This design was run with modified .lib files in place of the original ASAP7 PDK's. Gate delays, capacitances and power were changed (see the excerpt below), so these are not the results of the original ASAP7. The PDK's .lef, .gds and wire RC files are unchanged.

<file path="src/rtl/ika3012_serial_dac.sv">
// YM3012-style serial DAC front end: deserialises SO slots on SH1/SH2 falling edges and
// decodes the 3-bit exponent / 10-bit mantissa word to 16-bit linear. Optional: IKA3012_STEREO_SYNC_EN.
module ika3012_serial_dac #(
    parameter bit MUTE_ON_ERR = 1'b0
) (
    input  logic        i_EMUCLK,
    input  logic        i_IC_n,
    input  logic        i_phi1_PCEN_n,
    input  logic        i_SO,
    input  logic        i_SH1,
    input  logic        i_SH2,
    output logic [15:0] o_CH1,
    output logic [15:0] o_CH2,
    output logic        o_CH1_VALID,
    output logic        o_CH2_VALID,
    output logic        o_FRAME_ERR
);

    logic        tick;
    logic        ld1;
    logic        ld2;
    logic        frame_ok;
    logic [15:0] dec;

    logic [15:0] sr_q, sr_d;
    logic [4:0]  cnt_q, cnt_d;
    logic        sh1_prev_q, sh1_prev_d;
    logic        sh2_prev_q, sh2_prev_d;
    logic [15:0] ch1_q, ch1_d;
    logic [15:0] ch2_q, ch2_d;
    logic        v1_q, v1_d;
    logic        v2_q, v2_d;
    logic        err_q, err_d;
`ifdef IKA3012_STEREO_SYNC_EN
    logic [15:0] hold_q, hold_d;
`endif

    // E=0 is mute; otherwise the sign-extended mantissa is shifted up by E-1 (never overflows 16 bits).
    function automatic logic [15:0] decode(input logic [2:0] e, input logic [9:0] m);
        logic [15:0] ext;
        logic [15:0] res;
        ext = {{6{m[9]}}, m};
        res = 16'h0000;
        if (e != 3'd0) begin
            res = ext << (e - 3'd1);
        end
        return res;
    endfunction

    always_comb begin
        tick     = ~i_phi1_PCEN_n;
        ld1      = tick & sh1_prev_q & ~i_SH1;
        ld2      = tick & sh2_prev_q & ~i_SH2;
        frame_ok = (cnt_q == 5'd16);
        dec      = decode(sr_q[15:13], sr_q[12:3]);
    end

    // Shift register, bit counter and strobe history; loads see sr/cnt from before this tick.
    always_comb begin
        sr_d       = sr_q;
        cnt_d      = cnt_q;
        sh1_prev_d = sh1_prev_q;
        sh2_prev_d = sh2_prev_q;
        err_d      = err_q;
        if (tick) begin
            sr_d       = {i_SO, sr_q[15:1]};
            sh1_prev_d = i_SH1;
            sh2_prev_d = i_SH2;
            if (ld1 || ld2) begin
                cnt_d = 5'd1;
            end else if (cnt_q != 5'd31) begin
                cnt_d = cnt_q + 5'd1;
            end
            if (((ld1 || ld2) && !frame_ok) || (ld1 && ld2)) begin
                err_d = 1'b1;
            end
        end
    end

`ifdef IKA3012_STEREO_SYNC_EN
    // CH1 is parked in hold_q and released together with CH2 so both channels change in one cycle.
    always_comb begin
        hold_d = hold_q;
        ch1_d  = ch1_q;
        ch2_d  = ch2_q;
        v1_d   = 1'b0;
        v2_d   = 1'b0;
        if (ld1) begin
            if (frame_ok) begin
                hold_d = dec;
            end else if (MUTE_ON_ERR) begin
                hold_d = 16'h0000;
            end
        end
        if (ld2) begin
            ch1_d = hold_d;
            if (frame_ok) begin
                ch2_d = dec;
            end else if (MUTE_ON_ERR) begin
                ch2_d = 16'h0000;
            end
            v1_d = 1'b1;
            v2_d = 1'b1;
        end
    end
`else
    always_comb begin
        ch1_d = ch1_q;
        ch2_d = ch2_q;
        v1_d  = 1'b0;
        v2_d  = 1'b0;
        if (ld1) begin
            v1_d = 1'b1;
            if (frame_ok) begin
                ch1_d = dec;
            end else if (MUTE_ON_ERR) begin
                ch1_d = 16'h0000;
            end
        end
        if (ld2) begin
            v2_d = 1'b1;
            if (frame_ok) begin
                ch2_d = dec;
            end else if (MUTE_ON_ERR) begin
                ch2_d = 16'h0000;
            end
        end
    end
`endif

    always_ff @(posedge i_EMUCLK or negedge i_IC_n) begin
        if (!i_IC_n) begin
            sr_q       <= 16'h0000;
            cnt_q      <= 5'd0;
            sh1_prev_q <= 1'b0;
            sh2_prev_q <= 1'b0;
            ch1_q      <= 16'h0000;
            ch2_q      <= 16'h0000;
            v1_q       <= 1'b0;
            v2_q       <= 1'b0;
            err_q      <= 1'b0;
        end else begin
            sr_q       <= sr_d;
            cnt_q      <= cnt_d;
            sh1_prev_q <= sh1_prev_d;
            sh2_prev_q <= sh2_prev_d;
            ch1_q      <= ch1_d;
            ch2_q      <= ch2_d;
            v1_q       <= v1_d;
            v2_q       <= v2_d;
            err_q      <= err_d;
        end
    end

`ifdef IKA3012_STEREO_SYNC_EN
    always_ff @(posedge i_EMUCLK or negedge i_IC_n) begin
        if (!i_IC_n) begin
            hold_q <= 16'h0000;
        end else begin
            hold_q <= hold_d;
        end
    end
`endif

    assign o_CH1       = ch1_q;
    assign o_CH2       = ch2_q;
    assign o_CH1_VALID = v1_q;
    assign o_CH2_VALID = v2_q;
    assign o_FRAME_ERR = err_q;

endmodule
</file>
<file path="config.mk">
export PLATFORM = asap7
export DESIGN_NAME = ika3012_serial_dac
export DESIGN_NICKNAME = d
export VERILOG_FILES = /design/src/rtl/ika3012_serial_dac.sv
export SDC_FILE = /design/constraint.sdc
export NUM_CORES = 1
export LEC_CHECK = 0
export BUFFER_PORTS_ARGS = -buffer_cell BUFx2_ASAP7_75t_R
export CAP_MARGIN = 20
export CORE_ASPECT_RATIO = 0.5
export CORE_MARGIN = 1
export CORE_UTILIZATION = 53
export CORNER = TC
export DETAILED_ROUTE_END_ITERATION = 7
export PLACE_DENSITY = 0.8
export SETUP_SLACK_MARGIN = 50.0
export SYNTH_ARGS = -nofsm -noshare
export SYNTH_HDL_FRONTEND = slang
export SYNTH_SLANG_ARGS = --single-unit
export TC_NLDM_LIB_FILES = /design/modified/asap7sc7p5t_AO_RVT_TT_nldm_211120.lib /design/modified/asap7sc7p5t_INVBUF_RVT_TT_nldm_220122.lib /design/modified/asap7sc7p5t_OA_RVT_TT_nldm_211120.lib /design/modified/asap7sc7p5t_SIMPLE_RVT_TT_nldm_211120.lib /design/modified/asap7sc7p5t_SEQ_RVT_TT_nldm_220123.lib
</file>
<file path="constraint.sdc">
# times in ps, capacitances in fF
create_clock -name i_EMUCLK -period 230 [get_ports i_EMUCLK]
set_input_delay 23 -clock i_EMUCLK [delete_from_list [all_inputs] [get_ports i_EMUCLK]]
set_output_delay 23 -clock i_EMUCLK [all_outputs]
set_load 5 [all_outputs]
</file>
<file path="asap7_excerpts/config.mk">
# Some lines of asap7/config.mk
# A value set with ?= is a default, which the design's own settings replace.
export DONT_USE_CELLS          = *x1p*_ASAP7* *xp*_ASAP7*
export DONT_USE_CELLS          += SDF* ICG*
export PLACE_DENSITY ?= 0.60
export MIN_ROUTING_LAYER       ?= M2
export MIN_CLK_ROUTING_LAYER   ?= M4
export MAX_ROUTING_LAYER       ?= M7
</file>
<file path="asap7_excerpts/tech.lef">
# Some lines of asap7/lef/asap7_tech_1x_201209.lef
LAYER M2
  TYPE ROUTING ;
  DIRECTION HORIZONTAL ;
  WIDTH 0.018 ;
  PITCH 0.045 0.036 ;
END M2
LAYER M3
  TYPE ROUTING ;
  DIRECTION VERTICAL ;
  PITCH 0.036 ;
  WIDTH 0.018 ;
END M3
LAYER M4
  TYPE ROUTING ;
  DIRECTION HORIZONTAL ;
  PITCH 0.048 ;
  WIDTH 0.024 ;
END M4
LAYER M5
  TYPE ROUTING ;
  DIRECTION VERTICAL ;
  PITCH 0.048 ;
  WIDTH 0.024 ;
END M5
LAYER M6
  TYPE ROUTING ;
  DIRECTION HORIZONTAL ;
  PITCH 0.064 ;
  WIDTH 0.032 ;
END M6
LAYER M7
  TYPE ROUTING ;
  DIRECTION VERTICAL ;
  PITCH 0.064 ;
  WIDTH 0.032 ;
  TYPE ROUTING ;
  DIRECTION VERTICAL ;
END M7
# Some lines of asap7/lef/asap7sc7p5t_28_R_1x_220121a.lef
SITE asap7sc7p5t
  CLASS CORE ;
  SIZE 0.054 BY 0.270 ;
END asap7sc7p5t
</file>
<file path="asap7_excerpts/setRC.tcl">
# Some lines of asap7/setRC.tcl
# Resistance in kohm and capacitance in fF, per um of wire. Final timing uses extracted values instead.
set_layer_rc -layer M2 -resistance 4.62311E-02 -capacitance 1.84542E-01
set_layer_rc -layer M3 -resistance 3.63251E-02 -capacitance 1.53955E-01
set_layer_rc -layer M4 -resistance 2.03083E-02 -capacitance 1.89434E-01
set_layer_rc -layer M5 -resistance 1.93005E-02 -capacitance 1.71593E-01
set_layer_rc -layer M6 -resistance 1.18619E-02 -capacitance 1.76146E-01
set_layer_rc -layer M7 -resistance 1.25311E-02 -capacitance 1.47030E-01
set_wire_rc -signal -resistance 3.23151E-02 -capacitance 1.73323E-01
set_wire_rc -clock -resistance 5.13971E-02 -capacitance 1.44549E-01
</file>
<file path="asap7_excerpts/modified/cells.lib">
/* modified .lib: these are not the original PDK's values */
/* An excerpt, not the whole library; the values are the modified ones that the flow read. Cells:
   for some kinds of gate, the type with the most instances after synthesis of run 1. Some cells of
   the worst setup path after synthesis of run 1 are included. Delay tables are given for some arcs
   of that path, cut to the rows and columns near its slews and loads. Where several tables fit an
   arc's edges, the slowest sets its delay; tables that set no delay on this path are left out.
   Further tables are examples, with their first few index points only. Units and nominal
   conditions, the same in each file, are given once. Other cells, attributes and tables are
   omitted. */
/* /design/modified/asap7sc7p5t_AO_RVT_TT_nldm_211120.lib (modified) */
library (asap7sc7p5t_AO_RVT_TT_nldm_211120) {
  delay_model : table_lookup;
  capacitive_load_unit (1,ff);
  leakage_power_unit : "1pW";
  time_unit : "1ps";
  voltage_unit : "1V";
  nom_voltage : 0.7;
  lu_table_template (delay_template_7x7_x1) {
    variable_1 : input_net_transition;
    variable_2 : total_output_net_capacitance;
  }
  cell (AO21x1_ASAP7_75t_R) {
    area : 0.08748;
    leakage_power () {
      value : 115.266;
    }
    pin (Y) {
      direction : output;
      function : "(A1 * A2) + (B)";
      max_capacitance : 46.08;
    }
    pin (A1) {
      direction : input;
      capacitance : 0.550465;
    }
    pin (A2) {
      direction : input;
      capacitance : 0.56432;
    }
    pin (B) {
      direction : input;
      capacitance : 0.56503;
    }
  }
  cell (AOI22x1_ASAP7_75t_R) {
    area : 0.1458;
    pin (Y) {
      direction : output;
      function : "(!A1 * !B1) + (!A1 * !B2) + (!A2 * !B1) + (!A2 * !B2)";
      max_capacitance : 46.08;
      timing () {
        related_pin : "B1";
        timing_sense : negative_unate;
        timing_type : combinational;
        when : "(!A1 * A2 * B2)";
        cell_rise (delay_template_7x7_x1) {
          index_1 ("20, 40");
          index_2 ("0.72, 1.44");
          values ( \
            "20.7655, 24.4042", \
            "25.972, 30.181" \
          );
        }
      }
    }
    pin (A1) {
      direction : input;
      capacitance : 1.06054;
    }
    pin (A2) {
      direction : input;
      capacitance : 1.19342;
    }
    pin (B1) {
      direction : input;
      capacitance : 0.96768;
    }
    pin (B2) {
      direction : input;
      capacitance : 1.11014;
    }
  }
}
/* /design/modified/asap7sc7p5t_INVBUF_RVT_TT_nldm_220122.lib (modified) */
library (asap7sc7p5t_INVBUF_RVT_TT_nldm_211120) {
  lu_table_template (delay_template_7x7_x1) {
    variable_1 : input_net_transition;
    variable_2 : total_output_net_capacitance;
  }
  power_lut_template (power_template_7x7_x1) {
    variable_1 : input_transition_time;
    variable_2 : total_output_net_capacitance;
  }
  cell (BUFx2_ASAP7_75t_R) {
    area : 0.0729;
    leakage_power () {
      value : 113.234;
    }
    pin (Y) {
      direction : output;
      function : "A";
      max_capacitance : 92.16;
      timing () {
        related_pin : "A";
        timing_sense : positive_unate;
        timing_type : combinational;
        cell_fall (delay_template_7x7_x1) {
          index_1 ("10, 20, 40");
          index_2 ("2.88, 5.76");
          values ( \
            "26.4762, 32.4764", \
            "30.5738, 36.4977", \
            "38.1006, 44.1245" \
          );
        }
      }
    }
    pin (A) {
      direction : input;
      capacitance : 0.36331;
    }
  }
  cell (INVx1_ASAP7_75t_R) {
    area : 0.04374;
    leakage_power () {
      value : 67.5296;
    }
    pin (Y) {
      direction : output;
      function : "!A";
      max_capacitance : 46.08;
      timing () {
        related_pin : "A";
        timing_sense : negative_unate;
        timing_type : combinational;
        cell_rise (delay_template_7x7_x1) {
          index_1 ("5, 10, 20");
          index_2 ("0.72, 1.44, 2.88");
          values ( \
            "7.32158, 10.4317, 16.51", \
            "9.22132, 12.3129, 18.3517", \
            "12.2888, 16.1847, 22.4345" \
          );
        }
      }
      internal_power () {
        related_pin : "A";
        rise_power (power_template_7x7_x1) {
          index_1 ("5, 10, 20");
          index_2 ("0.72, 1.44, 2.88");
          values ( \
            "0.106987, 0.109786, 0.111677", \
            "0.102289, 0.104929, 0.105738", \
            "0.100641, 0.102311, 0.105629" \
          );
        }
      }
    }
    pin (A) {
      direction : input;
      capacitance : 0.582732;
    }
  }
}
/* /design/modified/asap7sc7p5t_OA_RVT_TT_nldm_211120.lib (modified) */
library (asap7sc7p5t_OA_RVT_TT_nldm_211120) {
  lu_table_template (delay_template_7x7_x1) {
    variable_1 : input_net_transition;
    variable_2 : total_output_net_capacitance;
  }
  cell (OA211x2_ASAP7_75t_R) {
    area : 0.11664;
    pin (Y) {
      direction : output;
      function : "(A1 * B * C) + (A2 * B * C)";
      max_capacitance : 92.16;
      timing () {
        related_pin : "B";
        timing_sense : positive_unate;
        timing_type : combinational;
        when : "(A1 * A2 * C)";
        cell_fall (delay_template_7x7_x1) {
          index_1 ("10, 20");
          index_2 ("1.44, 2.88");
          values ( \
            "46.781, 51.9152", \
            "50.9725, 56.0819" \
          );
        }
      }
    }
    pin (A1) {
      direction : input;
      capacitance : 0.346545;
    }
    pin (A2) {
      direction : input;
      capacitance : 0.367005;
    }
    pin (B) {
      direction : input;
      capacitance : 0.279607;
    }
    pin (C) {
      direction : input;
      capacitance : 0.287162;
    }
  }
  cell (OA21x2_ASAP7_75t_R) {
    area : 0.10206;
    leakage_power () {
      value : 133.367;
    }
    pin (Y) {
      direction : output;
      function : "(A1 * B) + (A2 * B)";
      max_capacitance : 92.16;
    }
    pin (A1) {
      direction : input;
      capacitance : 0.393826;
    }
    pin (A2) {
      direction : input;
      capacitance : 0.415273;
    }
    pin (B) {
      direction : input;
      capacitance : 0.406584;
    }
  }
}
/* /design/modified/asap7sc7p5t_SIMPLE_RVT_TT_nldm_211120.lib (modified) */
library (asap7sc7p5t_SIMPLE_RVT_TT_nldm_211120) {
  lu_table_template (delay_template_7x7_x1) {
    variable_1 : input_net_transition;
    variable_2 : total_output_net_capacitance;
  }
  power_lut_template (power_template_7x7_x1) {
    variable_1 : input_transition_time;
    variable_2 : total_output_net_capacitance;
  }
  cell (AND2x2_ASAP7_75t_R) {
    area : 0.08748;
    leakage_power () {
      value : 110.842;
    }
    pin (Y) {
      direction : output;
      function : "(A * B)";
      max_capacitance : 92.16;
      timing () {
        related_pin : "A";
        timing_sense : positive_unate;
        timing_type : combinational;
        cell_rise (delay_template_7x7_x1) {
          index_1 ("5, 10");
          index_2 ("1.44, 2.88");
          values ( \
            "24.527, 29.0497", \
            "26.0559, 30.565" \
          );
        }
      }
      internal_power () {
        related_pin : "B";
        rise_power (power_template_7x7_x1) {
          index_1 ("5, 10");
          index_2 ("1.44, 2.88, 5.76");
          values ( \
            "0.21712, 0.22695, 0.237015", \
            "0.212927, 0.222648, 0.232944" \
          );
        }
      }
    }
    pin (A) {
      direction : input;
      capacitance : 0.381828;
    }
    pin (B) {
      direction : input;
      capacitance : 0.415794;
    }
  }
  cell (NAND2x1_ASAP7_75t_R) {
    area : 0.08748;
    leakage_power () {
      value : 119.519;
    }
    pin (Y) {
      direction : output;
      function : "(!A) + (!B)";
      max_capacitance : 46.08;
      timing () {
        related_pin : "A";
        timing_sense : negative_unate;
        timing_type : combinational;
        cell_rise (delay_template_7x7_x1) {
          index_1 ("5, 10");
          index_2 ("0.72, 1.44");
          values ( \
            "11.1035, 14.2752", \
            "12.939, 16.2148" \
          );
        }
      }
    }
    pin (A) {
      direction : input;
      capacitance : 0.980281;
    }
    pin (B) {
      direction : input;
      capacitance : 0.980428;
    }
  }
  cell (NOR2x1_ASAP7_75t_R) {
    area : 0.08748;
    leakage_power () {
      value : 58.2646;
    }
    pin (Y) {
      direction : output;
      function : "(!A * !B)";
      max_capacitance : 46.08;
      timing () {
        related_pin : "A";
        timing_sense : negative_unate;
        timing_type : combinational;
        cell_rise (delay_template_7x7_x1) {
          index_1 ("5, 10");
          index_2 ("0.72, 1.44");
          values ( \
            "14.9088, 19.4157", \
            "17.3242, 21.8666" \
          );
        }
      }
    }
    pin (A) {
      direction : input;
      capacitance : 0.690938;
    }
    pin (B) {
      direction : input;
      capacitance : 0.701854;
    }
  }
  cell (OR2x2_ASAP7_75t_R) {
    area : 0.08748;
    leakage_power () {
      value : 99.1228;
    }
    pin (Y) {
      direction : output;
      function : "(A) + (B)";
      max_capacitance : 92.16;
    }
    pin (A) {
      direction : input;
      capacitance : 0.364836;
    }
    pin (B) {
      direction : input;
      capacitance : 0.37495;
    }
  }
  cell (OR3x1_ASAP7_75t_R) {
    area : 0.08748;
    pin (Y) {
      direction : output;
      function : "(A) + (B) + (C)";
      max_capacitance : 46.08;
      timing () {
        related_pin : "C";
        timing_sense : positive_unate;
        timing_type : combinational;
        cell_fall (delay_template_7x7_x1) {
          index_1 ("5, 10, 20");
          index_2 ("0.72, 1.44, 2.88");
          values ( \
            "31.8751, 35.9507, 42.7241", \
            "33.1444, 37.2447, 44.0279", \
            "35.5252, 39.6199, 46.3751" \
          );
        }
      }
    }
    pin (A) {
      direction : input;
      capacitance : 0.425886;
    }
    pin (B) {
      direction : input;
      capacitance : 0.398205;
    }
    pin (C) {
      direction : input;
      capacitance : 0.398411;
    }
  }
  cell (TIEHIx1_ASAP7_75t_R) {
    area : 0.04374;
    leakage_power () {
      value : 0.657625;
    }
    pin (H) {
      direction : output;
      function : "1";
    }
  }
  cell (XNOR2x2_ASAP7_75t_R) {
    area : 0.16038;
    leakage_power () {
      value : 340.613;
    }
    pin (Y) {
      direction : output;
      function : "(A * B) + (!A * !B)";
      max_capacitance : 92.16;
      timing () {
        related_pin : "A";
        timing_sense : positive_unate;
        timing_type : combinational;
        when : "B";
        cell_rise (delay_template_7x7_x1) {
          index_1 ("5, 10, 20");
          index_2 ("1.44, 2.88");
          values ( \
            "24.3551, 28.4654", \
            "25.6392, 29.7489", \
            "28.1395, 32.2357" \
          );
        }
      }
    }
    pin (A) {
      direction : input;
      capacitance : 0.680859;
    }
    pin (B) {
      direction : input;
      capacitance : 0.658244;
    }
  }
}
/* /design/modified/asap7sc7p5t_SEQ_RVT_TT_nldm_220123.lib (modified) */
library (asap7sc7p5t_SEQ_RVT_TT_nldm_220123) {
  lu_table_template (delay_template_7x7) {
    variable_1 : input_net_transition;
    variable_2 : total_output_net_capacitance;
  }
  power_lut_template (passive_power_template_7x1) {
    variable_1 : input_transition_time;
  }
  cell (DFFASRHQNx1_ASAP7_75t_R) {
    area : 0.37908;
    leakage_power () {
      value : 337.609;
    }
    pin (QN) {
      direction : output;
      function : "IQN";
      max_capacitance : 46.08;
      timing () {
        related_pin : "CLK";
        timing_sense : non_unate;
        timing_type : rising_edge;
        cell_fall (delay_template_7x7) {
          index_1 ("5, 10");
          index_2 ("0.72, 1.44, 2.88, 5.76");
          values ( \
            "48.6542, 54.0637, 62.511, 75.0001", \
            "50.2459, 55.6678, 64.1192, 76.6083" \
          );
        }
      }
    }
    pin (CLK) {
      direction : input;
      capacitance : 0.467528;
      internal_power () {
        when : "(!D * !RESETN * !SETN * !QN)";
        rise_power (passive_power_template_7x1) {
          index_1 ("5, 10, 20");
          values ( \
            "0.18691, 0.184876, 0.18146" \
          );
        }
      }
    }
    pin (D) {
      direction : input;
      capacitance : 0.567296;
    }
    pin (RESETN) {
      direction : input;
      capacitance : 0.747188;
    }
    pin (SETN) {
      direction : input;
      capacitance : 1.09024;
    }
    ff (IQN,IQNN) {
      clear : "!SETN";
      clocked_on : "CLK";
      next_state : "!D";
      preset : "!RESETN";
    }
  }
}
</file>
The following results are with the modified .lib, not the original.
The excerpt's cells in the synthesized netlist of run 1
instances and area
  cell                           count  area of all instances (um2)
  DFFASRHQNx1                    55     20.849
  INVx1                          51     2.231
  BUFx2                          26     1.895
  AND2x2                         24     2.100
  AO21x1                         21     1.837
  NAND2x1                        21     1.837
  OA21x2                         15     1.531
  NOR2x1                         14     1.225
  OA211x2                        11     1.283
  OR2x2                          8      0.700
  OR3x1                          5      0.437
  XNOR2x2                        3      0.481
  AOI22x1                        2      0.292
  TIEHIx1                        1      0.044
  types not in the excerpt (24)  74     10.979
  all cells                      331    47.720

Worst setup path after synthesis of run 1, arc by arc
No wires, ideal clock.

start of the path
  path type = reg2reg
  launch clock arrival = 0.0 ps

arcs
  cell         pins       transitions   slew at the input (ps)  fanout  load capacitance (fF)  arc delay (ps)  arrival at the output (ps)
  DFFASRHQNx1  CLK to QN  rise to fall  0.0                     4       1.83                   54.8            54.8
  BUFx2        A to Y     fall to fall  28.5                    10      5.58                   39.3            94.1
  OR2x2        A to Y     fall to fall  26.6                    3       1.44                   32.8            126.9
  OA211x2      B to Y     fall to fall  13.2                    1       0.40                   44.4            171.4
  OR3x1        C to Y     fall to fall  15.3                    2       2.08                   41.5            212.8
  AOI22x1      B1 to Y    fall to rise  24.0                    1       0.57                   21.0            233.9

end of the path
  arrival = 233.9 ps
  required time = 204.8 ps
  slack = -29.0 ps

The following results are with the modified .lib, not the original.
==> impl_results.md, run 1 <==
- Synth cell types: 38
- Clk_skew: between 4 and 5 ps
- GRT Overall Usage: 9.95%
- XOR/XNOR Fraction of Synth Area: just over 1%
- Final hold vios: 0
- Core footprint: 86.8 um^2
- Rel. slew slack: 63.7%
- CTS tree: built
- Skew-Pair Late Insertion Delay: 68 ps
- Initial Util: around 55%
- Sink Count: 55
- Share of cells above drive strength 1: 50.7%
- Global-route wire length before repair: ~1700 um
- Adder-cell area share of the yosys netlist: 0%
- Post-Route Setup TNS: -755 ps
- Worst Setup Start Kind: flip-flop
- Filler cells: 323
- Reg-to-reg endpoint: o_CH1[10]
- R2R Setup Slk: -32 ps
- Outcome: finished with violations
- HPWL after detailed placement: 713 um
- Unrepaired setup endpoints after global routing: yes
- Nets@finish: 480
- PwrDens: 11700 nW/um^2
- Warnings from Yosys: 1
- DR WL/cell: 2.19 um
- Reg area: 20.8 um^2
- Antenna fix cells: 0
- Finish-stage setup viols: 34
- Failing checks: negative setup slack
- Hold path depth: 3
- Post-synthesis sequential area ratio: between 40% and 50%
- Design area: roughly 68 um^2
- Initial DRC Count: between 150 and 200
- Final design utilization: between 70% and 80%
- Die W: 15.4 um
- Post-synth ARST share: 100%
- Setup WS post-layout: -32.5 ps
- Commonest non-fill, non-tap cell in the layout: BUFx6f
- Yosys reg bits: 55
- Largest cells by area after synthesis: DFFASRHQNx1 44%, INVx1 4.7%, AND2x2 4.4%
- Worst slew pin tran: 116 ps
- Area grow syn2layout: 42.5%
- Max Cap Viol: 0
- DRT Pass-1 Iters: 4
- Largest net degree at the start of global routing: 56
- Largest area contributor in the netlist: DFFASRHQNx1
- CTS buffer count: 5
- Main combinational cell family by area after synthesis: compound AO/OA/AOI/OAI gates
- Area after DPL: 57.2 um^2
- Clock tree buffer depth: 2
- Grt total ovfl: 0
- Max frequency: 3810 MHz
- Row count: 24
- Tot Pwr: 0.794 mW
- Compound-cell area share of the yosys netlist: 25.6%
- Crit Path Class: reg2reg
- Most frequent cells in the layout: 104 x BUFx6f, 55 x DFFASRHQNx1, 55 x TIEHIx1
- Arr. time, crit path: ~310 ps
- Vias: about 3600
- Post-Route WL: 1150 um
- Simple-gate share of the synthesized area: 17.7%
- Hold Path Class: in2reg
- Max rail drop VDD: 5.01 mV
- H-tree Lvls: 2
- Drt drc: 0
- GPL Wtd Cong: 0.559
- Die footprint: approximately 130 um^2
- Final worst-path cycle share: 114%
- Post-Syn Instances: 331
- Syn Area/Cell: between 0.1 and 0.15 um^2
- Port-buffer cells: 40
- Post-synth top area share: between 40 and 50%
- Dpl ws: -29.9 ps
- Die Ht: 8.71 um
- Fin. max-slew vios: 0
- Minimum clock period: between 200 and 300 ps
- Top FF cell, synth: DFFASRHQNx1
- Cells on worst reg2reg path: 6
- Total leakage power: about 67 nW
- Top Ports: just over 40
- WP data required: 280 ps
- CTS clk-pin slew, worst paths: roughly 36 ps
- Via-per-instance ratio: 6.82
- Area occupied by multi-input gates: 22.9 um^2
- Worst Path Max Fanout: 7
- Crit end category: flip-flop
- Worst r2r src: sr_q[14]
- Hold path start: i_SH1
- Mapped cell area: roughly 48 um^2
- Number of global-route vias before repair: 3289
- Antenna violation net count after detailed routing: 0
- Root buffer cell: BUFx4
- Hold endpoint: o_CH1_VALID
logic make-up (layout without fill, tap and decap cells):
| family | Yosys count | after routing |
|---|---|---|
| AOI/OAI and AO/OA | 94 | 94 |
| buffers and inverters | 90 | 180 |
| and+or+nand+nor | 88 | 88 |
| DFF | 55 | 55 |
| xor gates and xnor gates | 3 | 3 |
| other | 1 | 55 |
worst max-delay path by stage:
stage                  start         to  slack, ps
finish              sr_q[14]  o_CH1[10]        -32
global route        sr_q[14]  o_CH1[10]        -37
CTS                 sr_q[14]   o_CH2[6]        -31
detailed placement  sr_q[14]  o_CH2[10]        -30
global placement    sr_q[14]  o_CH2[10]        -25
floorplan           cnt_q[0]   o_CH1[6]        -21
what timing repair did:
item	in CTS	in global routing
gates resized for setup	100	15
setup buffers	20	10
setup endpoints to repair	73	75
hold buffers	6	2
pin swaps	27	13
gates cloned	3	0
hold endpoints to repair	60	2
metal layers:
| metal | routed length, um | vias to the layer above | track usage [%] |
|---|---|---|---|
| M7 | 0 | - | 0 |
| M1 | - | 1299 | - |
| M2 | 381 | 1976 | 22.6 |
| M3 | 605 | 257 | 20.7 |
| M4 | 133 | 34 | 2.72 |
| M5 | 25 | 0 | 2.16 |
| M6 | 0 | 0 | 0 |
Yosys cell counts, types with 4 or more instances:
cell type	number
BUFx2	26
OA21x2	15
NOR2x1	14
NAND2x1	21
AND2x2	24
OAI21x1	7
BUFx6f	5
DFFASRHQNx1	55
BUFx3	4
OR2x2	8
OAI22x1	8
AOI21x1	5
OR3x1	5
AO31x2	6
AOI211x1	6
OA211x2	11
INVx1	51
BUFx4f	4
AO21x1	21
layout make-up:
class | count | share of cell area (%)
Multi-Input combinational cell | 185 | 33.8
Sequential cell | 55 | 30.7
Clock inverter | 2 | 0.279
Tap cell | 48 | 2.06
Timing Repair Buffer | 121 | 25.0
Tie cell | 55 | 3.54
Clock buffer | 6 | 1.05
Inverter | 51 | 3.69
sequential cells by signal, indices dropped and copies added, names as in the netlist:
signal	count
cnt_q	5
o_CH1	16
o_CH1_VALID	1
o_CH2	16
o_CH2_VALID	1
o_FRAME_ERR	1
sh1_prev_q	1
sh2_prev_q	1
sr_q	13
stage by stage:
step | cells | hold WS, ps
floorplan | 385 | 3.32
global placement | 474 | 54.8
detailed placement | 474 | 55.2
CTS | 511 | 1.32
global route | 523 | 2.48
finish | 523 | 1.98
where the power goes:
part | switching [mW] | internal (mW)
Combinational | 0.179 | 0.233
Clock | 0.0947 | 0.0712
Sequential | 0.0270 | 0.189
Total | 0.301 | 0.493
worst max-delay path, stage by stage, from the launching register on:
cell and delay (ps):
DFFASRHQNx1 63, BUFx6f 30, BUFx12f 22, OR2x2 26
OA211x2 45, OA21x2 36, OAI22x1 22
Power figures use the tool's default switching activity.
==> run 2, diff against run 1 <==
--- a/config.mk
+++ b/config.mk
@@ -7,12 +7,11 @@
 export LEC_CHECK = 0
 export BUFFER_PORTS_ARGS = -buffer_cell BUFx2_ASAP7_75t_R
 export CAP_MARGIN = 20
-export CORE_ASPECT_RATIO = 0.5
 export CORE_MARGIN = 1
-export CORE_UTILIZATION = 53
+export CORE_UTILIZATION = 40
 export CORNER = TC
 export DETAILED_ROUTE_END_ITERATION = 7
-export PLACE_DENSITY = 0.8
+export PLACE_DENSITY = 0.64
 export SETUP_SLACK_MARGIN = 50.0
 export SYNTH_ARGS = -nofsm -noshare
 export SYNTH_HDL_FRONTEND = slang
The following results are with the modified .lib, not the original.
==> run 2 against run 1 <==
  * The flow still finishes with violations (negative setup slack)
  * Fmax grew 0.80%
  * First-iteration DRC count shrank 53%
  * Hold slack gained 6.9 ps
  * Clock skew grew 0.95 ps
  * Die area grew 24%
  * Sequential power is essentially flat
  * Non-clock buffer count grew 2
  * Global-route usage shrank 2.8 points
  * Setup slack gained 2.1 ps
  * Sequential share of layout area shrank 0.23 points
  * Sequential cell count is the same
  * Count of clock-buffer cells in the layout shrank 1
  * Critical endpoint is now o_CH1[1]
  * Largest cell class unchanged
  * Largest power group unchanged
==> impl_results.md, run 2 (synthesis results as in run 1) <==
- Outcome: finished with violations
- Failing checks: negative setup slack
- Largest net degree at the start of global routing: 56
- Final worst-path cycle share: 113%
- Area grow syn2layout: 43.5%
- Nets@finish: between 400 and 500
- Rel. slew slack: 63.1%
- Share of cells above drive strength 1: between 50% and 60%
- Max Cap Viol: 0
- Design area: a little under 70 um^2
- Post-Route WL: 954 um
- Max rail drop VDD: approximately 6.4 mV
- Setup WS post-layout: -30.4 ps
- Total leakage power: between 60 and 70 nW
- HPWL after detailed placement: 691 um
- Die Ht: 12.9 um
- Top Ports: 41
- Antenna violation net count after detailed routing: 0
- Global-route wire length before repair: between 1500 and 2000 um
- CTS clk-pin slew, worst paths: 36 ps
- Drt drc: 0
- CTS buffer count: 5
- PwrDens: 11200 nW/um^2
- WP data required: 282 ps
- CTS tree: built
- Tot Pwr: 0.768 mW
- Initial DRC Count: 71
- Area after DPL: between 50 and 60 um^2
- Commonest non-fill, non-tap cell in the layout: BUFx6f
- Clock tree buffer depth: 2
- Port-buffer cells: 40
- Hold Path Class: in2async
- Arr. time, crit path: between 300 and 400 ps
- GRT Overall Usage: 7.14%
- Crit end category: flip-flop
- Final hold vios: 0
- Grt total ovfl: 0
- Most frequent cells in the layout: 108 x BUFx6f, 55 x DFFASRHQNx1, 55 x TIEHIx1
- Number of global-route vias before repair: approximately 3300
- Sink Count: between 50 and 60
- Via-per-instance ratio: 5.99
- Core footprint: around 120 um^2
- Vias: 3337
- Initial Util: 40.7%
- DRT Pass-1 Iters: 3
- Row count: 40
- Unrepaired setup endpoints after global routing: yes
- Clk_skew: 5.32 ps
- Finish-stage setup viols: 36
- Root buffer cell: BUFx4
- Skew-Pair Late Insertion Delay: 68 ps
- Die W: 12.9 um
- H-tree Lvls: 2
- GPL Wtd Cong: 0.600
- Fin. max-slew vios: 0
- Worst Setup Start Kind: flip-flop
- Antenna fix cells: 0
- Hold_ws: 8.89 ps
- Die footprint: about 170 um^2
- Max frequency: 3840 MHz
- Worst slew pin tran: 118 ps
- Worst Path Max Fanout: 7
- Crit Path Class: reg2reg
- DR WL/cell: 1.71 um
- Cells on worst reg2reg path: 5
- Minimum clock period: 260 ps
run 2: cell types whose count changed in the layout (fill, tap and decap cells not counted), moves of 2 or more:
cell and change:
BUFx6f +4, INVx5 -2, INVx6 +2, BUFx12f -2
run 2: report_power, final:
group	total (mW)	internal [mW]	switching, mW
clock	0.147	0.0525	0.0948
sequential	0.215	0.189	0.0261
combinational	0.406	0.238	0.168
total	0.768	0.479	0.289
run 2: what timing repair did:
action / in CTS / in global routing
setup buffers: 21 / 5
gates resized for setup: 89 / 19
setup endpoints to repair: 75 / 75
endpoints found under the hold margin: 60 / 0
hold buffers: 8 / 0
pin swaps: 27 / 18
gates cloned: 1 / 1
run 2: final timing paths:
check | startpoint | to | slack, ps
hold / removal | i_IC_n | o_CH1[2] | 9
setup / recovery | sh1_prev_q | o_CH1[1] | -30
max in group asynchronous | i_IC_n | sr_q[13] | 180
setup reg to reg | sh1_prev_q | o_CH1[1] | -30
min in group i_EMUCLK | i_SH2 | sh2_prev_q | 14
hold reg to reg | o_CH2[11] | o_CH2[11] | 53
run 2: per-stage QoR:
stage	TNS, ps	worst slack [ps]	util [%]	std cells
2_1_floorplan	-375	-20.5	-	385
3_3_place_gp	-495	-22.9	50.5	513
3_5_place_dp	-567	-25.6	50.5	513
4_1_cts	-636	-28.8	57.2	551
5_1_grt	-945	-38.5	58.4	557
6_report	-666	-30.4	58.4	557
run 2: area by class of cell:
| class | count | area, um^2 |
|---|---|---|
| Timing Repair Buffer | 123 | 17.0 |
| Tie cell | 55 | 2.41 |
| Clock buffer | 5 | 0.510 |
| Tap cell | 80 | 2.33 |
| Clock inverter | 3 | 0.292 |
| Fill cell | 583 | 48.7 |
| Sequential cell | 55 | 20.8 |
| Inverter | 51 | 2.52 |
| Multi-Input combinational cell | 185 | 22.5 |
run 2: worst max-delay path, stage by stage, from the launching register on:
cell and delay, ps:
DFFASRHQNx1 72, NOR3x2 41, AND3x1 42, BUFx6f 26
OA211x2 37, AO21x2 22
run 2: metal layers:
layer | vias to the layer above | global-route usage (%) | routed length [um]
M2 | 1873 | 15.8 | 366
M6 | 0 | 0 | 0
M5 | 0 | 1.79 | 25
M4 | 24 | 1.42 | 56
M7 | - | 0 | 0
M3 | 136 | 15.6 | 505
M1 | 1304 | - | -
==> run 3, diff against run 2 <==
--- a/config.mk
+++ b/config.mk
@@ -11,7 +11,8 @@
 export CORE_UTILIZATION = 40
 export CORNER = TC
 export DETAILED_ROUTE_END_ITERATION = 7
-export PLACE_DENSITY = 0.64
+export MAX_ROUTING_LAYER = M5
+export PLACE_DENSITY = 0.62
 export SETUP_SLACK_MARGIN = 50.0
 export SYNTH_ARGS = -nofsm -noshare
 export SYNTH_HDL_FRONTEND = slang
==> constraint.sdc (replaced) <==
# times in ps, capacitances in fF
create_clock -name i_EMUCLK -period 280 [get_ports i_EMUCLK]
set_input_delay 28 -clock i_EMUCLK [delete_from_list [all_inputs] [get_ports i_EMUCLK]]
set_output_delay 28 -clock i_EMUCLK [all_outputs]
set_load 5 [all_outputs]
The following results are with the modified .lib, not the original.
==> run 3 against run 2 <==
  * The flow now finishes without violations
  * Sequential power decreased by 17%
  * First-iteration DRC count decreased by 30%
  * Wire length decreased by 6.1%
  * Global-route usage increased by 1.8 points
  * Via count decreased by 4.2%
  * Die area unchanged
  * Critical path depth unchanged
  * Register-to-register slack improved by 49 ps
  * Clock power about the same
  * Fmax decreased by 0.29%
==> impl_results.md, run 3 (synthesis results as in run 1) <==
- Skew-Pair Late Insertion Delay: 67 ps
- Worst Setup Start Kind: flip-flop
- Via-per-instance ratio: 6.16
- PwrDens: ~9600 nW/um^2
- GPL Wtd Cong: 0.603
- CP max stage delay: between 80 and 90 ps
- Nets@finish: 444
- Clock power share: approximately a quarter
- Share of cells above drive strength 1: 41.9%
- WP data required: 333 ps
- Most frequent cells in the layout: 55 x DFFASRHQNx1, 55 x TIEHIx1, 49 x INVx1
- M2 Routed Length: 355 um
- Clock tree buffer depth: 2
- Minimum clock period: 261 ps
- Die footprint: 167 um^2
- R2R Setup Slk: 19 ps
- Hold_ws: 4.02 ps
- CTS tree: built
- Root buffer cell: BUFx4
- HPWL after detailed placement: 647 um
- Hold path start: i_SH2
- Antenna fix cells: 0
- Antenna violation net count after detailed routing: 0
- Max rail drop VDD: 5.71 mV
- Die W: between 10 and 15 um
- Filler cells: 614
- Grt total ovfl: 0
- Number of global-route vias before repair: 3051
- Most common cell on crit path: BUFx6f
- Fin. max-slew vios: 0
- Worst r2r src: sr_q[13]
- Initial DRC Count: 50
- Tot Pwr: 0.579 mW
- Slowest cell on the critical path: DFFASRHQNx1
- Crit end category: flip-flop
- Die Ht: 12.9 um
- Gate power share: 43.7%
- WL M4: 60 um
- Switching part of the total power: a little under two fifths
- Worst Path Max Fanout: 6
- Initial Util: 40.7%
- Rel. slew slack: 66.7%
- Area grow syn2layout: 27.0%
- Vias: between 3000 and 4000
- Crit path buffers/inverters: 2
- Design area: just over 60 um^2
- Finish-stage setup viols: 0
- M3 routed WL: roughly 450 um
- Drt drc: 0
- Sink Count: 55
- H-tree Lvls: 2
- Sw Pwr: 0.219 mW
- Row count: 40
- Port-buffer cells: 40
- Post-Route Setup TNS: 0 ps
- Reg power frac: 30.9%
- Crit path max-delay family: flip-flops
- Final hold vios: 0
- CP cell instances: BUFx6f, BUFx6f, AND4x1, AO21x1, OA31x2
- Final worst-path cycle share: roughly 93%
- Area after DPL: roughly 55 um^2
- Top Ports: 41
- Internal: 0.360 mW
- Crit Path Class: reg2reg
- DRT Pass-1 Iters: 4
- Global-route wire length before repair: 1470 um
- Post-Route WL: 896 um
- Unrepaired setup endpoints after global routing: yes
- Max frequency: 3830 MHz
- Hold path depth: 4
- CTS clk-pin slew, worst paths: 34 ps
- Cell count after placement: 482
- Reg-to-reg endpoint: o_CH2[8]
- Top Metal Used: M5
- Core footprint: 117 um^2
- Worst slew pin tran: 107 ps
- Clk_skew: between 4 and 5 ps
- Max Cap Viol: 0
- DR WL/cell: 1.73 um
- CTS buffer count: 5
- Cells on worst reg2reg path: 5
- GRT Overall Usage: under 10%
- Hold Path Class: in2reg
- Total leakage power: 48.4 nW
- Outcome: finished clean
- Largest net degree at the start of global routing: 56
- Non-Filler Instances: 519
- Arr. time, crit path: 315 ps
- Hold endpoint: sh2_prev_q
run 3: worst register-to-register path, stage delays in order, from the launching register on:
cell         delay (ps)
DFFASRHQNx1          82
BUFx6f               35
BUFx6f               22
AND4x1               36
AO21x1               30
OA31x2               44
run 3: worst max path at each step:
stage                from         to  slack [ps]  depth (start not counted)
5_1_grt          cnt_q[1]   o_CH2[8]          14                          6
6_report         sr_q[13]   o_CH2[8]          19                          5
2_1_floorplan    cnt_q[0]   o_CH1[6]          29                          5
4_1_cts        sh2_prev_q   o_CH2[6]          24                          5
3_3_place_gp     cnt_q[1]   o_CH1[0]          16                          5
3_5_place_dp     sr_q[14]  o_CH2[10]          14                          5
run 3: area by class of cell:
cell class,count,area (um^2),share of cell area (%)
Multi-Input combinational cell,185,22.3,36.7
Sequential cell,55,20.8,34.4
Timing Repair Buffer,85,9.43,15.6
Tie cell,55,2.41,3.97
Tap cell,80,2.33,3.85
Inverter,51,2.27,3.75
Clock buffer,7,0.948,1.56
Clock inverter,1,0.0875,0.144
run 3: per-layer routing:
| layer | vias up | track usage (%) |
|---|---|---|
| M7 | - | - |
| M6 | 0 | - |
| M5 | 0 | 2.39 |
| M4 | 31 | 1.47 |
| M3 | 146 | 14.0 |
| M2 | 1791 | 15.6 |
| M1 | 1229 | - |
run 3: timing repair:
| item | in CTS | in global routing |
|---|---|---|
| hold buffers | 5 | 1 |
| gates resized for setup | 14 | 6 |
| cloned | 1 | 1 |
| setup buffers | 16 | 5 |
| endpoints found under the setup margin | 32 | 38 |
| pin swaps | 12 | 28 |
| endpoints found under the hold margin | 60 | 1 |
run 3: power groups by stage:
stage / clock network (mW) / registers (mW) / logic (mW)
2_1_floorplan: 0 / 0.178 / 0.191
3_3_place_gp: 0 / 0.184 / 0.214
3_5_place_dp: 0 / 0.184 / 0.215
4_1_cts: 0.150 / 0.178 / 0.241
5_1_grt: 0.156 / 0.181 / 0.264
6_report: 0.147 / 0.179 / 0.253
run 3: metrics by stage:
| stage | util (%) | setup WS (ps) |
|---|---|---|
| floorplan | - | 29.5 |
| global placement | 46.5 | 16.1 |
| detailed placement | 46.5 | 14.1 |
| CTS | 50.6 | 23.5 |
| global route | 51.7 | 14.0 |
| finish | 51.7 | 18.9 |
